**src/rtl/lsu_pkg.sv**
```systemverilog
// Shared encodings for the load/store bus controller: access sizes,
// response error codes and the controller state enum.
package lsu_pkg;

    // Mem_mode access-size encodings; every other value is illegal.
    localparam logic [2:0] MODE_B = 3'b000;
    localparam logic [2:0] MODE_H = 3'b001;
    localparam logic [2:0] MODE_W = 3'b010;

    // Error codes that accompany resp_valid.
    localparam logic [1:0] ERR_OK      = 2'd0;
    localparam logic [1:0] ERR_ALIGN   = 2'd1;
    localparam logic [1:0] ERR_TIMEOUT = 2'd2;

    // Controller states: waiting for a request, driving the bus, responding.
    typedef enum logic [1:0] {
        S_IDLE = 2'd0,
        S_BUS  = 2'd1,
        S_RESP = 2'd2
    } lsu_state_e;

endpackage

```
**src/rtl/lsu_bus_ctrl_lane_align.sv**
```systemverilog
// Byte-lane logic for one access. It produces the write strobes, replicates
// store data onto every lane the size allows, extracts and extends the load
// lane from the bus word, and flags size/alignment violations.
module lsu_bus_ctrl_lane_align
    import lsu_pkg::*;
(
    input  logic [1:0]  i_addr_lo,
    input  logic [2:0]  i_mode,
    input  logic        i_read_us,
    input  logic [31:0] i_wdata,
    input  logic [31:0] i_bus_rdata,
    output logic [3:0]  o_wstrb,
    output logic [31:0] o_wdata,
    output logic [31:0] o_rdata,
    output logic        o_misalign
);

    logic [31:0] w_shifted;

    // The addressed lane is moved down to bit 0 before extension.
    assign w_shifted = i_bus_rdata >> {i_addr_lo, 3'b000};

    // Per-size strobes, store replication, load extension and legality.
    always_comb begin
        o_wstrb    = 4'b0000;
        o_wdata    = i_wdata;
        o_rdata    = '0;
        o_misalign = 1'b0;
        case (i_mode)
            MODE_B: begin
                o_wstrb = 4'b0001 << i_addr_lo;
                o_wdata = {4{i_wdata[7:0]}};
                o_rdata = {{24{~i_read_us & w_shifted[7]}}, w_shifted[7:0]};
            end
            MODE_H: begin
                o_misalign = i_addr_lo[0];
                o_wstrb    = 4'b0011 << i_addr_lo;
                o_wdata    = {2{i_wdata[15:0]}};
                o_rdata    = {{16{~i_read_us & w_shifted[15]}}, w_shifted[15:0]};
            end
            MODE_W: begin
                o_misalign = (i_addr_lo != 2'b00);
                o_wstrb    = 4'b1111;
                o_rdata    = i_bus_rdata;
            end
            default: begin
                o_misalign = 1'b1;
            end
        endcase
    end

endmodule

```
**src/rtl/lsu_bus_ctrl.sv**
```systemverilog
// Load/store unit bus controller. It accepts one memory access from the
// execute stage, runs it on a word-wide handshaked data bus (or rejects it
// for size/alignment), and returns a one-cycle response with extended load
// data and an error code. A cycle budget aborts accesses the bus never acks.
//
// Handshake: a request is accepted on a cycle where req_ready=1 and
// req_valid=1 with exactly one of MemRead/MemWrite set; the core holds the
// request stable until resp_valid. On the bus side bus_req and all bus_*
// qualifiers stay constant until the cycle bus_ack=1, which also carries
// bus_rdata; bus_ack in any other state is ignored.
module lsu_bus_ctrl
    import lsu_pkg::*;
#(
    parameter int ADDR_W  = 32,
    parameter int TIMEOUT = 255
) (
    input  logic              clk,
    input  logic              rst,
    input  logic              req_valid,
    output logic              req_ready,
    input  logic              MemRead,
    input  logic              MemWrite,
    input  logic [2:0]        Mem_mode,
    input  logic              Mem_read_us,
    input  logic [ADDR_W-1:0] addr,
    input  logic [31:0]       wdata,
    output logic              stall,
    output logic              resp_valid,
    output logic [31:0]       rdata,
    output logic [1:0]        err,
    output logic              bus_req,
    output logic              bus_we,
    output logic [ADDR_W-1:0] bus_addr,
    output logic [3:0]        bus_wstrb,
    output logic [31:0]       bus_wdata,
    input  logic              bus_ack,
    input  logic [31:0]       bus_rdata,
    output lsu_state_e        dbg_state
);

    localparam int CNT_W = (TIMEOUT > 1) ? $clog2(TIMEOUT) : 1;
    localparam logic [CNT_W-1:0] CNT_LAST = CNT_W'(TIMEOUT - 1);

    lsu_state_e        r_state;
    lsu_state_e        w_state_nxt;
    logic [1:0]        r_addr_lo;
    logic [2:0]        r_mode;
    logic              r_us;
    logic [CNT_W-1:0]  r_cnt;
    logic [31:0]       r_rdata;
    logic [1:0]        r_err;
    logic              r_bus_we;
    logic [ADDR_W-1:0] r_bus_addr;
    logic [3:0]        r_bus_wstrb;
    logic [31:0]       r_bus_wdata;

    logic              w_accept;
    logic              w_timeout;
    logic [1:0]        w_sel_addr_lo;
    logic [2:0]        w_sel_mode;
    logic              w_sel_us;
    logic [3:0]        w_wstrb;
    logic [31:0]       w_wdata;
    logic [31:0]       w_rdata_ext;
    logic              w_misalign;

    assign w_accept  = (r_state == S_IDLE) & req_valid & (MemRead ^ MemWrite);
    assign w_timeout = (r_cnt == CNT_LAST);

    // While idle the lane logic judges the incoming request; once accepted it
    // works from the latched copy so the load extension matches the request.
    assign w_sel_addr_lo = (r_state == S_IDLE) ? addr[1:0]   : r_addr_lo;
    assign w_sel_mode    = (r_state == S_IDLE) ? Mem_mode    : r_mode;
    assign w_sel_us      = (r_state == S_IDLE) ? Mem_read_us : r_us;

    lsu_bus_ctrl_lane_align u_align (
        .i_addr_lo   (w_sel_addr_lo),
        .i_mode      (w_sel_mode),
        .i_read_us   (w_sel_us),
        .i_wdata     (wdata),
        .i_bus_rdata (bus_rdata),
        .o_wstrb     (w_wstrb),
        .o_wdata     (w_wdata),
        .o_rdata     (w_rdata_ext),
        .o_misalign  (w_misalign)
    );

    // State register.
    always_ff @(posedge clk) begin
        if (rst) begin
            r_state <= S_IDLE;
        end else begin
            r_state <= w_state_nxt;
        end
    end

    // Next-state logic and state-decoded handshake outputs.
    always_comb begin
        w_state_nxt = r_state;
        req_ready   = 1'b0;
        bus_req     = 1'b0;
        resp_valid  = 1'b0;
        case (r_state)
            S_IDLE: begin
                req_ready = 1'b1;
                if (w_accept) begin
                    w_state_nxt = w_misalign ? S_RESP : S_BUS;
                end
            end
            S_BUS: begin
                bus_req = 1'b1;
                // An ack on the last budgeted cycle still completes normally.
                if (bus_ack || w_timeout) begin
                    w_state_nxt = S_RESP;
                end
            end
            S_RESP: begin
                resp_valid  = 1'b1;
                w_state_nxt = S_IDLE;
            end
            default: begin
                w_state_nxt = S_IDLE;
            end
        endcase
    end

    // Cycle budget for the bus wait: cleared at acceptance, counts unacked cycles.
    always_ff @(posedge clk) begin
        if (rst) begin
            r_cnt <= '0;
        end else if (w_accept) begin
            r_cnt <= '0;
        end else if ((r_state == S_BUS) && !bus_ack && !w_timeout) begin
            r_cnt <= r_cnt + 1'b1;
        end
    end

    // Request latch, bus qualifiers and the response data/error registers.
    always_ff @(posedge clk) begin
        if (rst) begin
            r_addr_lo   <= '0;
            r_mode      <= '0;
            r_us        <= 1'b0;
            r_rdata     <= '0;
            r_err       <= ERR_OK;
            r_bus_we    <= 1'b0;
            r_bus_addr  <= '0;
            r_bus_wstrb <= '0;
            r_bus_wdata <= '0;
        end else if (w_accept) begin
            r_addr_lo <= addr[1:0];
            r_mode    <= Mem_mode;
            r_us      <= Mem_read_us;
            if (w_misalign) begin
                r_rdata <= '0;
                r_err   <= ERR_ALIGN;
            end else begin
                r_bus_we    <= MemWrite;
                r_bus_addr  <= {addr[ADDR_W-1:2], 2'b00};
                r_bus_wstrb <= w_wstrb;
                r_bus_wdata <= w_wdata;
            end
        end else if (r_state == S_BUS) begin
            if (bus_ack) begin
                r_rdata <= r_bus_we ? 32'd0 : w_rdata_ext;
                r_err   <= ERR_OK;
            end else if (w_timeout) begin
                r_rdata <= '0;
                r_err   <= ERR_TIMEOUT;
            end
        end
    end

    assign stall     = req_valid & (MemRead | MemWrite) & ~resp_valid;
    assign rdata     = r_rdata;
    assign err       = r_err;
    assign bus_we    = r_bus_we;
    assign bus_addr  = r_bus_addr;
    assign bus_wstrb = r_bus_wstrb;
    assign bus_wdata = r_bus_wdata;
    assign dbg_state = r_state;

endmodule
```
**config.mk**
```make
export PLATFORM = asap7
export DESIGN_NAME = lsu_bus_ctrl
export DESIGN_NICKNAME = d
export VERILOG_FILES = /design/src/rtl/lsu_pkg.sv /design/src/rtl/lsu_bus_ctrl_lane_align.sv /design/src/rtl/lsu_bus_ctrl.sv
export SDC_FILE = /design/constraint.sdc
export NUM_CORES = 1
export LEC_CHECK = 0
export ABC_AREA = 0
export BUFFER_PORTS_ARGS = -buffer_cell BUFx3_ASAP7_75t_R
export CORE_UTILIZATION = 50
export CORNER = WC
export CTS_CLUSTER_DIAMETER = 8
export DETAILED_ROUTE_END_ITERATION = 12
export MAX_ROUTING_LAYER = M5
export PLACE_DENSITY = 0.83
export SETUP_SLACK_MARGIN = 40.0
export SYNTH_ARGS = -nofsm -noshare
export SYNTH_HDL_FRONTEND = slang
export SYNTH_HIERARCHICAL = 1
export SYNTH_MINIMUM_KEEP_SIZE = 0
export SYNTH_SLANG_ARGS = --single-unit
export TNS_END_PERCENT = 30
```
**constraint.sdc**
```tcl
# times in ps, capacitances in fF
create_clock -name clk -period 730 [get_ports clk]
set_input_delay 73 -clock clk [delete_from_list [all_inputs] [get_ports clk]]
set_output_delay 73 -clock clk [all_outputs]
set_load 5 [all_outputs]
```
# --- Yosys cells after proc, flatten, opt, wreduce, memory -nomap -nowiden ---
# Index checks and enable logic that the tools add are counted.
word_totals:
  reg_bits: 117
  latchBits: 0
  mem_bits_rw: 0
  mem_bits_ro: 0
  input_bits: 106
  output_inout_bits: 109
  elab_cells: 73
  mem_count: 0
classes:
  n_addsub: 1
  mul: 0
  div: 0
  n_lt_le_gt_ge: 0
  n_eq_ne: 8
  n_shift: 3
  n_mux: 25
  bitwise: 11
  n_reduce_logical: 14
ops:
  columns: ["cell", "count"]
  rows:
  - ["$mux W32", 6]
  - ["$pmux W32 S3", 1]
  - ["$pmux W32 S2", 1]
  - ["$shr A32 B5 Y16", 1]
  - ["$mux W2", 9]
  - ["$pmux W4 S3", 1]
  - ["$add A8 B1 Y8 const B", 1]
  - ["$eq A8 B8 Y1 const B", 1]
  - ["$and A1 B1 Y1", 6]
  - ["$mux W1", 4]
  - ["$ne A2 B2 Y1 const B", 2]
  - ["$pmux W2 S2", 1]
  - ["$reduce_and A2 Y1", 2]
  - ["$reduce_bool A2 Y1", 2]
  - ["$shl A1 B2 Y4 const A", 1]
  - ["$shl A2 B2 Y4 const A", 1]
  - ["$eq A3 B1 Y1 const B", 1]
  - ["$eq A3 B2 Y1 const B", 1]
  - ["$logic_not A3 Y1", 1]
  - ["$mux W3", 1]
  - ["$not A1 Y1", 3]
  - ["$pmux W1 S3", 1]
  - ["$reduce_and A3 Y1", 1]
  - ["$reduce_bool A3 Y1", 1]
  - ["10 further kinds", 12]

# --- Longest topological paths before layout ---
# Gate-level depths: netlist of the first run.
depth:
  word_depth: 9
  depth_mapped: 14

# --- Modules after synthesis ---
# Netlist of the first run, hierarchy kept.
modules_own_cells:
  columns: ["module", "n_inst", "cells_each", "area_each_um2", "seq_area_each_um2"]
  rows:
  - ["lsu_bus_ctrl", 1, 626, 81.823, 34.117]
  - ["lsu_bus_ctrl_lane_align", 1, 203, 20.602, 0.000]

# --- Worst setup path before layout of the first run ---
# Ideal clock, no wire load.
synth_timing:
  path_type: "reg-to-reg"
  from: "reg r_state[0], in the netlist dbg_state[0]"
  to: "reg r_rdata[25], in the netlist rdata[25]"
  arrival_time_ps: 601.2
  required_ps: 701.2
  slack_ps: 100.0
  path_stages_with_launch: 14
  n_path_buf: 4
  cell_sequence: "DFFHQNx1 -> BUFx4f -> NAND2x1 -> BUFx2 -> NAND2x1 -> OA21x2 -> BUFx2 -> OR3x1 -> AO21x1 -> AO32x1 -> OAI21x1 -> BUFx2 -> AO22x1 -> OA21x2"
synth_lines:
  columns: ["item", "line_no", "text"]
  rows:
  - ["start: declaration", "lsu_bus_ctrl.sv:44", "lsu_state_e r_state;"]
  - ["start signal: assignment", "lsu_bus_ctrl.sv:93", "r_state <= w_state_nxt;"]
  - ["$logic_not A2 Y1 *", "lsu_bus_ctrl.sv:73", "assign w_sel_mode = (r_state == S_IDLE) ? Mem_mode : r_mode;"]
  - ["$mux W3 *", "lsu_bus_ctrl.sv:73", null]
  - ["via w_sel_mode[0]", "lsu_bus_ctrl.sv:60", "logic [2:0] w_sel_mode;"]
  - ["$eq A3 B2 Y1, or another cell as far along", "lsu_bus_ctrl_lane_align.sv:29", "case (i_mode)"]
  - ["$pmux W1 S3 *", "lsu_bus_ctrl_lane_align.sv:29", null]
  - ["via w_misalign", "lsu_bus_ctrl.sv:65", "logic w_misalign;"]
  - ["$ne A2 B1 Y1 (no line) *", null, null]
  - ["$reduce_and A3 Y1 (no line) *", null, null]
  - ["end signal: assignment", "lsu_bus_ctrl.sv:165", "r_rdata <= r_bus_we ? 32'd0 : w_rdata_ext;"]
  - ["end: declaration", "lsu_bus_ctrl.sv:50", "logic [31:0] r_rdata;"]
# The timed path passes the listed nets; every way through them passes the cells marked *. The select of a mux whose other input is x is not followed.
# A chain may end at the register's enable or synchronous reset.

# --- Worst setup path after layout of the first run ---
layout_timing:
  from: "reg r_state[0], in the netlist dbg_state[0]"
  to: "reg r_rdata[15], in the netlist rdata[15]"
layout_lines:
  columns: ["item", "line_no", "text"]
  rows:
  - ["$logic_not A2 Y1 *", "lsu_bus_ctrl.sv:73", null]
  - ["$mux W3 *", "lsu_bus_ctrl.sv:73", null]
  - ["via w_sel_mode[0]", "lsu_bus_ctrl.sv:60", null]
  - ["$eq A3 B2 Y1, or another cell as far along", "lsu_bus_ctrl_lane_align.sv:29", null]
  - ["$pmux W32 S3 *", "lsu_bus_ctrl_lane_align.sv:29", null]
  - ["via w_rdata_ext[15]", "lsu_bus_ctrl.sv:64", "logic [31:0] w_rdata_ext;"]
  - ["$mux W32 *", "lsu_bus_ctrl.sv:165", null]
  - ["$mux W32 *", "lsu_bus_ctrl.sv:164", "if (bus_ack) begin"]
  - ["$mux W32 *", "lsu_bus_ctrl.sv:163", "end else if (r_state == S_BUS) begin"]
  - ["$mux W32 *", "lsu_bus_ctrl.sv:150", "end else if (w_accept) begin"]
# Marks and branches as above.

==> results of run 1 <==
[worst min-delay path by stage]
stage | startpoint | end | cells past startpoint
6_report | addr[29] | bus_addr[29] | 3
5_1_grt | addr[28] | bus_addr[28] | 3
4_1_cts | wdata[5] | bus_wdata[5] | 2
3_5_place_dp | err[1] | err[1] | 1
3_3_place_gp | err[1] | err[1] | 1
2_1_floorplan | err[1] | err[1] | 1
[registers in the layout, summed over array words and instances, names as in the netlist]
register	count
bus_addr	30
bus_wdata	32
bus_we	1
bus_wstrb	4
dbg_state	2
err	2
r_addr_lo	2
r_cnt	8
r_mode	3
r_us	1
rdata	32
[placed cells by master (no fill, tap or decap), types with 2 or more instances in the layout]
master	count
AO21x1	57
INVx2	6
DFFHQNx1	117
BUFx2	59
INVx3	6
BUFx10	17
AO221x1	14
AND3x4	2
OA21x2	35
OAI21x1	2
TIELOx1	2
INVx5	2
AND3x1	31
NAND2x1	87
NOR2x1	15
INVx1	106
BUFx6f	2
AND2x2	42
BUFx4f	2
AO221x2	9
AO32x1	15
OR2x2	5
AOI21x1	5
OA211x2	74
AO211x2	2
BUFx3	213
OR4x1	3
AO22x1	27
OR3x1	6
[cell type report]
type	count	area [um^2]	area share
inverters	113	5.06	0.0435
multi-input cells	444	46.2	0.398
well taps	104	3.03	0.0261
repair buffers	271	23.1	0.198
tie cells	2	0.0875	0.000753
clock inverters	7	0.569	0.00489
flip-flops and latches	117	34.1	0.294
clock buffers	24	4.10	0.0353
[what timing repair did]
| item | in CTS | in global routing |
|---|---|---|
| gates resized for setup | 0 | 0 |
| endpoints found under the hold margin | 39 | 8 |
| hold buffers | 39 | 8 |
| setup buffers | 0 | 0 |
[power by group through the flow]
stage | clock network [mW] | registers (mW) | logic [mW]
2_1_floorplan | 0 | 0.179 | 0.131
3_3_place_gp | 0 | 0.180 | 0.141
3_5_place_dp | 0 | 0.180 | 0.142
4_1_cts | 0.155 | 0.175 | 0.145
5_1_grt | 0.161 | 0.176 | 0.153
6_report | 0.153 | 0.175 | 0.146
[routing by layer]
| metal | vias up | global-route usage |
|---|---|---|
| M7 | - | - |
| M6 | 0 | - |
| M5 | 0 | 0.0563 |
| M4 | 166 | 0.0279 |
| M3 | 530 | 0.184 |
| M2 | 3855 | 0.230 |
| M1 | 2978 | - |
[cell families after synthesis]
logic type,count (synthesis),synth area share
compound gates,242,0.270
buf+inv,267,0.215
flops,117,0.333
other cells,1,0.000427
xor+xnor,3,0.00484
simple gates,199,0.176
[worst reg2reg max path, stage delays in order (launching register included)]
cell      delay [ps]
DFFHQNx1          83
NAND2x1           88
NAND2x1           28
OA21x2            50
BUFx2             55
INVx2             40
AND3x1           118
AND2x2            66
OR3x2             26
AO22x1            33
OA21x2            34
==> qor.yml, run 1 <==
run_status:
  run_status: "finished clean"
finish:
  final_nets: 1072
  share_of_cells_above_drive_strength_1: 0.497
  final-instance-count-excl-fill: 1082
  finish.utilization: 0.581
  antennaDiodeCount: 0
  flow.area_growth_from_synthesis_pct: 13.5
  final_cell_area_um2: 116
  nFillCells: 1025
yosys:
  synth.top_cells.by_area: "DFFHQNx1, OA211x2, BUFx6f"
  netlist.area_leader.share: 0.333
  synth.ff_latch_count: 117
  synth_async_sr_flop_share: 0
  yosys.cell_count.top_type: "DFFHQNx1"
  ys_seq_area_frac: 0.333
  yosysWarningCount: 33
  synthCells: 829
  ys_dominant_reg_cell: "DFFHQNx1"
  yosysTopAreaCell: "DFFHQNx1"
  post_synth_most_frequent_cells: "DFFHQNx1, INVx1, NAND2x1, BUFx2, OA211x2"
  mean_syn_cell_area_um2: 0.124
  synth.cell_area_um2: 102
  synth_cell_types: 40
worst_setup_path:
  critPathCaptureType: "flip-flop"
  critical_path_required_ps: 828
  timing.critical_path.fanout_max: 18
  path_buf_inv: 2
  crit_arrival_ps: 742
  worst_path_largest_cell_delay_ps: 117
  endpoint: "rdata[15]"
  critical_path_class: "flip-flop to flip-flop"
  worst_path_max_delay_cell: "AND3x1"
  path_cells: "NAND2x1, NAND2x1, OA21x2, BUFx2, INVx2, AND3x1, AND2x2, OR3x2, AO22x1, OA21x2"
  r2r.worst_path.cells: 10
  critical-path-top-delay-family: "simple AND/OR/NAND/NOR gates"
  rr_startpoint: "dbg_state[0]"
  rrSetupSlack_ps: 87
  r2r_end: "rdata[15]"
  timing.critical_path.from_type: "flip-flop"
  timing.critical_path.from: "dbg_state[0]"
  timing.critical_path.depth: 10
sta:
  max_freq_mhz: 1560
  layout_worst_path_cycle_share: 0.881
  final.min_clock_period_ps: 643
  hold_ws_ps: 25.5
  final.setup.worst_slack_ps: 87.0
  number_of_hold_violations_in_the_final_report: 0
  totalNegativeSetupSlack_ps: 0
  slew_viol_final: 0
  grt_setup_unrepaired: "no"
  worst-slew-pin-transition_ps: 229
  slew_headroom: 0.284
  setup_violations: 0
  finalClockSkew_ps: 8.03
power:
  vdd.ir_drop.worst_mv: 1.56
  sequentialPowerShare: 0.369
  internal_power_uw: 329
  p_switching_uw: 144
  power-per-cell-area_nw_per_um2: 4090
  p_comb_frac: 0.308
  swShare: 0.303
  total_power_uw: 475
  leakagePower_nw: 1680
  clkPwrFrac: 0.323
clock_network:
  cts_tree: "done"
  clockBufferDepth: 2
  clkSinkCount: 117
  clk-insertion-delay-late_ps: 122
  cts_max_level: 4
  cts_made_buffers: 17
  clk_root_buffer_cell: "BUFx4"
  cts.clk_slew.worst_paths_ps: 21
die:
  initial_utilization: 0.512
  design.core.area_um2: 200
  design.portCount: 215
  core.rowCount: 52
  chipWidth_um: 16.3
  overall_die_area_um2: 266
  die-height_um: 16.3
grt:
  grt.total_usage: 0.132
  grt_pass1_vias: 7012
  globalRouteOverflowTotal: 0
  first_pass_grt_wire_length_um: 3460
  grt_max_degree: 66
placed_design:
  dpl_worst_slack_ps: 93.4
  placedInstanceArea_um2: 108
  place_hpwl_um: 1650
  port_bufs: 212
  gpl.final_weighted_congestion: 0.650
  place_inst: 1004
route:
  drt_iter0_drc: 223
  vias: 7529
  drt_wl_total_um: 2260
  firstDrtPassIters: 4
  ant_nets: 0
  dr_wl_m3_um: 1000
  wl_m2_um: 841
  routedWlPerCell_um: 2.09
  detail_route.drc_violations: 0
  route.detailed.vias_per_inst: 6.96
  route.top_layer_used: "M5"
  routed-wl-m4_um: 237
job:
  max_cap_violations: 0
hold_path:
  worstHoldPathType: "input port to flip-flop"
No activity file was read; power rests on OpenSTA's default activity.
==> run 2, diff against run 1 <==
==> constraint.sdc (replaced) <==
# times in ps, capacitances in fF
create_clock -name clk -period 730 [get_ports clk]
set_input_delay 36.5 -clock clk [delete_from_list [all_inputs] [get_ports clk]]
set_output_delay 36.5 -clock clk [all_outputs]
set_load 5 [all_outputs]
==> run 2 against run 1 <==
Effect of this change: global-route usage rose by 0.79 points; clock skew rose by 0.34 ps; non-clock buffer count rose by 84; sequential share of layout area fell by 1.7 points; register-to-register slack improved by 2 ps.
==> qor.yml, run 2 (synthesized netlist as in run 1, its figures left out) <==
run_status:
  run_status: "finished clean"
route:
  firstDrtPassIters: 5
  drt_wl_total_um: 2390
  ant_nets: 0
  drt_iter0_drc: 222
  vias: 7959
  route.detailed.vias_per_inst: 6.82
  routedWlPerCell_um: 2.05
  detail_route.drc_violations: 0
worst_setup_path:
  rrSetupSlack_ps: 89
  r2r.worst_path.cells: 8
  path_cells: "NAND2x1, OA21x2, AO21x1, AO21x1, AO32x1, OA21x2, AND3x1, AO21x1"
  critPathCaptureType: "flip-flop"
  worst_path_largest_cell_delay_ps: 109
  crit_arrival_ps: 741
  rr_startpoint: "dbg_state[0]"
  r2r_end: "rdata[22]"
  timing.critical_path.from_type: "flip-flop"
  critical_path_class: "flip-flop to flip-flop"
  worst_path_max_delay_cell: "OA21x2"
  cpMostUsedCell: "AO21x1"
  critical_path_required_ps: 830
  path_buf_inv: 0
  critical-path-top-delay-family: "compound AO/OA/AOI/OAI gates"
  timing.critical_path.fanout_max: 32
die:
  core.rowCount: 52
  die-height_um: 16.3
  chipWidth_um: 16.3
  overall_die_area_um2: 266
  initial_utilization: 0.512
  design.portCount: 215
  design.core.area_um2: 200
hold_path:
  hold-path-endpoint: "rdata[21]"
  min_from: "bus_rdata[21]"
  worstHoldPathType: "input port to flip-flop"
  hold_path_depth: 4
power:
  vdd.ir_drop.worst_mv: 1.35
  power-per-cell-area_nw_per_um2: 4100
  leakagePower_nw: 1780
finish:
  final_nets: 1156
  antennaDiodeCount: 0
  final_cell_mix: "BUFx3, BUFx2, DFFHQNx1"
  share_of_cells_above_drive_strength_1: 0.537
  final_common_cell: "BUFx3"
  flow.area_growth_from_synthesis_pct: 20.7
  finish.utilization: 0.617
sta:
  slew_viol_final: 0
  totalNegativeSetupSlack_ps: 0
  max_freq_mhz: 1560
  setup_violations: 0
  finalClockSkew_ps: 8.37
  worst-slew-pin-transition_ps: 220
  slew_headroom: 0.312
  grt_setup_unrepaired: "no"
  number_of_hold_violations_in_the_final_report: 0
  layout_worst_path_cycle_share: 0.878
  final.min_clock_period_ps: 641
clock_network:
  cts_made_buffers: 17
  clk_root_buffer_cell: "BUFx4"
  cts_max_level: 4
  cts_tree: "done"
  post_cts.resized_instances: 0
  cts.clk_slew.worst_paths_ps: 22
  clkSinkCount: 117
  clockBufferDepth: 2
  clk-insertion-delay-late_ps: 123
placed_design:
  place_hpwl_um: 1640
  gpl.final_weighted_congestion: 0.648
  port_bufs: 212
job:
  max_cap_violations: 0
grt:
  first_pass_grt_wire_length_um: 3680
  grt.total_usage: 0.139
  globalRouteOverflowTotal: 0
  grt_pass1_vias: 7425
  grt_max_degree: 61
[run 2: cell count changes in the layout (fill, tap and decap cells not counted)]
cell / before / now
BUFx10: 17 / 16
CKINVDCx5p33: 0 / 2
BUFx2: 59 / 139
INVx6: 0 / 1
INVx5: 2 / 3
BUFx24: 0 / 2
[run 2: stage by stage]
step | cell area [um^2] | total power [mW] | hold WS, ps | instances | worst slack (ps)
after floorplan | 102 | 0.311 | 63.7 | 830 | 100
after global placement | 108 | 0.321 | 84.7 | 1004 | 108
after detailed placement | 108 | 0.322 | 84.9 | 1004 | 101
after CTS | 123 | 0.507 | 0.571 | 1164 | 98.9
after global routing | 124 | 0.520 | 0.650 | 1167 | 71.5
final | 124 | 0.506 | 4.90 | 1167 | 89.0
[run 2: where the power goes]
part	switching, mW	total (mW)	internal, mW
logic	0.0784	0.153	0.0733
clock network	0.0705	0.178	0.107
registers	0.00614	0.175	0.169
[run 2: routing by layer]
layer  vias up  GRT usage  wire [um]
M1        3147          -          -
M2        4110      0.241        858
M3         543      0.203       1110
M4         159     0.0290        257
M5           0     0.0535        164
M6           0          -          0
M7           -          -          0
[run 2: worst min-delay path: stages]
cell     delay, ps
BUFx3           25
AO221x1         37
AND3x1          22
AO21x1          26
[run 2: how the worst max path moves through the flow]
stage / startpoint / to / slack, ps / cells after the start
final: dbg_state[0] / rdata[22] / 89 / 8
after global routing: dbg_state[0] / rdata[19] / 72 / 8
after CTS: dbg_state[0] / rdata[29] / 99 / 9
after detailed placement: dbg_state[0] / rdata[29] / 101 / 9
after global placement: dbg_state[0] / rdata[15] / 108 / 10
after floorplan: dbg_state[0] / rdata[25] / 100 / 13
[run 2: what timing repair did]
item	in CTS	in global routing
setup buffers	0	0
endpoints found under the setup margin	0	0
endpoints found under the hold margin	90	3
hold buffers	128	3
[run 2: final cells by class]
type                       count  area, um^2
tap                          104        3.03
sequential                   117        34.1
fill                         977        76.6
clock buffer                  21        4.48
timing repair buffer         355        29.2
inverter                     113        5.06
clock inverter                11        1.43
tie                            2      0.0875
multi-input combinational    444        46.2
==> run 3, diff against run 2 <==
- ABC_AREA: 0 -> unset
- MAX_ROUTING_LAYER: M5 -> unset
==> run 3 against run 2 <==
Effect of this change: worst setup slack worse by 2.6 ps; sequential power is essentially flat; count of clock-buffer cells in the layout rose by 5; cell count shrank 0.34%; sequential share of layout area is 0.27 points higher; first-iteration DRC count is 16% lower; critical path type unchanged; largest cell class unchanged.
==> qor.yml, run 3 (synthesized netlist as in run 1, its figures left out) <==
run_status:
  run_status: "finished clean"
hold_path:
  hold_path_depth: 4
  min_from: "bus_rdata[20]"
  hold-path-endpoint: "rdata[20]"
  worstHoldPathType: "input port to flip-flop"
route:
  route.detailed.vias_per_inst: 6.87
  routedWlPerCell_um: 2.07
  drt_wl_total_um: 2410
  ant_nets: 0
  vias: 7994
  firstDrtPassIters: 4
  drt_iter0_drc: 187
  detail_route.drc_violations: 0
worst_setup_path:
  r2r_end: "rdata[29]"
  crit_arrival_ps: 740
  timing.critical_path.from_type: "flip-flop"
  critPathCaptureType: "flip-flop"
  critical_path_class: "flip-flop to flip-flop"
  rr_startpoint: "dbg_state[0]"
  timing.critical_path.fanout_max: 18
  critical_path_required_ps: 827
  r2r.worst_path.cells: 9
  rrSetupSlack_ps: 86
finish:
  final_common_cell: "BUFx3"
  nFillCells: 987
  final_cell_mix: "BUFx3, BUFx2, DFFHQNx1"
  multiInputGateArea_um2: 46.2
  finish.utilization: 0.612
  share_of_cells_above_drive_strength_1: 0.535
  flow.area_growth_from_synthesis_pct: 19.5
  final-instance-count-excl-fill: 1163
  antennaDiodeCount: 0
  sequential_cell_area_um2: 34.1
  final_cell_area_um2: 122
  final_nets: 1153
die:
  chipWidth_um: 16.3
  overall_die_area_um2: 266
  die-height_um: 16.3
  initial_utilization: 0.512
  core.rowCount: 52
  design.portCount: 215
  design.core.area_um2: 200
power:
  p_switching_uw: 147
  swShare: 0.301
  total_power_uw: 490
  internal_power_uw: 341
  p_comb_frac: 0.312
  leakagePower_nw: 1760
  sequentialPowerShare: 0.358
  vdd.ir_drop.worst_mv: 1.72
  power-per-cell-area_nw_per_um2: 4000
  clkPwrFrac: 0.330
grt:
  grt.total_usage: 0.108
  grt_pass1_vias: 7434
  grt_max_degree: 61
  first_pass_grt_wire_length_um: 3700
  globalRouteOverflowTotal: 0
sta:
  hold_ws_ps: 5.38
  final.min_clock_period_ps: 644
  layout_worst_path_cycle_share: 0.882
  slew_viol_final: 0
  finalClockSkew_ps: 8.56
  setup_violations: 0
  final.setup.worst_slack_ps: 86.5
  worst-slew-pin-transition_ps: 223
  totalNegativeSetupSlack_ps: 0
  number_of_hold_violations_in_the_final_report: 0
  grt_setup_unrepaired: "no"
  max_freq_mhz: 1550
  slew_headroom: 0.305
clock_network:
  cts_tree: "done"
  cts.clk_slew.worst_paths_ps: 21
  clkSinkCount: 117
  clockBufferDepth: 2
  cts_max_level: 4
  cts_made_buffers: 17
  post_cts.resized_instances: 0
  clk_root_buffer_cell: "BUFx4"
  clk-insertion-delay-late_ps: 121
placed_design:
  dpl_worst_slack_ps: 96.2
  place_inst: 1004
  port_bufs: 212
  gpl.final_weighted_congestion: 0.571
  place_hpwl_um: 1630
  placedInstanceArea_um2: 108
job:
  max_cap_violations: 0
run 3: cell types whose count changed in the layout (fill, tap and decap cells not counted), sizes merged:
cell     delta
BUF         +2
CKINVDC     -2
INV         -4
run 3: worst max-delay path by stage:
stage,depth (start not counted),from,end
after global routing,9,dbg_state[0],rdata[30]
after global placement,10,dbg_state[0],rdata[15]
after floorplan,13,dbg_state[0],rdata[25]
final,9,dbg_state[0],rdata[29]
after CTS,9,dbg_state[0],rdata[29]
after detailed placement,9,dbg_state[0],rdata[29]
run 3: final cells by class:
type                            instances  share of cell area
Clock buffer                           26              0.0368
Clock inverter                          5             0.00357
Inverter                              113              0.0413
Multi-Input combinational cell        444               0.377
Sequential cell                       117               0.279
Tap cell                              104              0.0248
Tie cell                                2            0.000715
Timing Repair Buffer                  352               0.237
run 3: power by group through the flow:
stage / Clock (mW) / Combinational, mW / Sequential (mW)
after CTS: 0.164 / 0.151 / 0.175
after floorplan: 0 / 0.131 / 0.179
after global routing: 0.169 / 0.159 / 0.176
after detailed placement: 0 / 0.142 / 0.180
final: 0.162 / 0.153 / 0.175
after global placement: 0 / 0.141 / 0.180
run 3: repair_timing:
item / CTS / global route
hold buffers: 124 / 4
setup buffers: 0 / 0
hold endpoints to repair: 88 / 4
run 3: worst max-delay path: stages, from the launching register on:
cell and delay, ps:
DFFHQNx1 83, NAND2x1 90, NAND2x1 27, OA21x2 50
BUFx2 54, INVx2 39, AND3x1 117, AO221x2 83
AO22x1 37, OA21x2 34
run 3: per-layer routing:
layer  track usage  routed length, um  up-vias  share of wire
M1               -                  -     3140              -
M2           0.240                819     4012           0.34
M3           0.209               1120      674           0.46
M4          0.0298                303      168           0.13
M5          0.0511                165        0          0.069
M6               0                  0        0              0
M7               0                  0        -              0
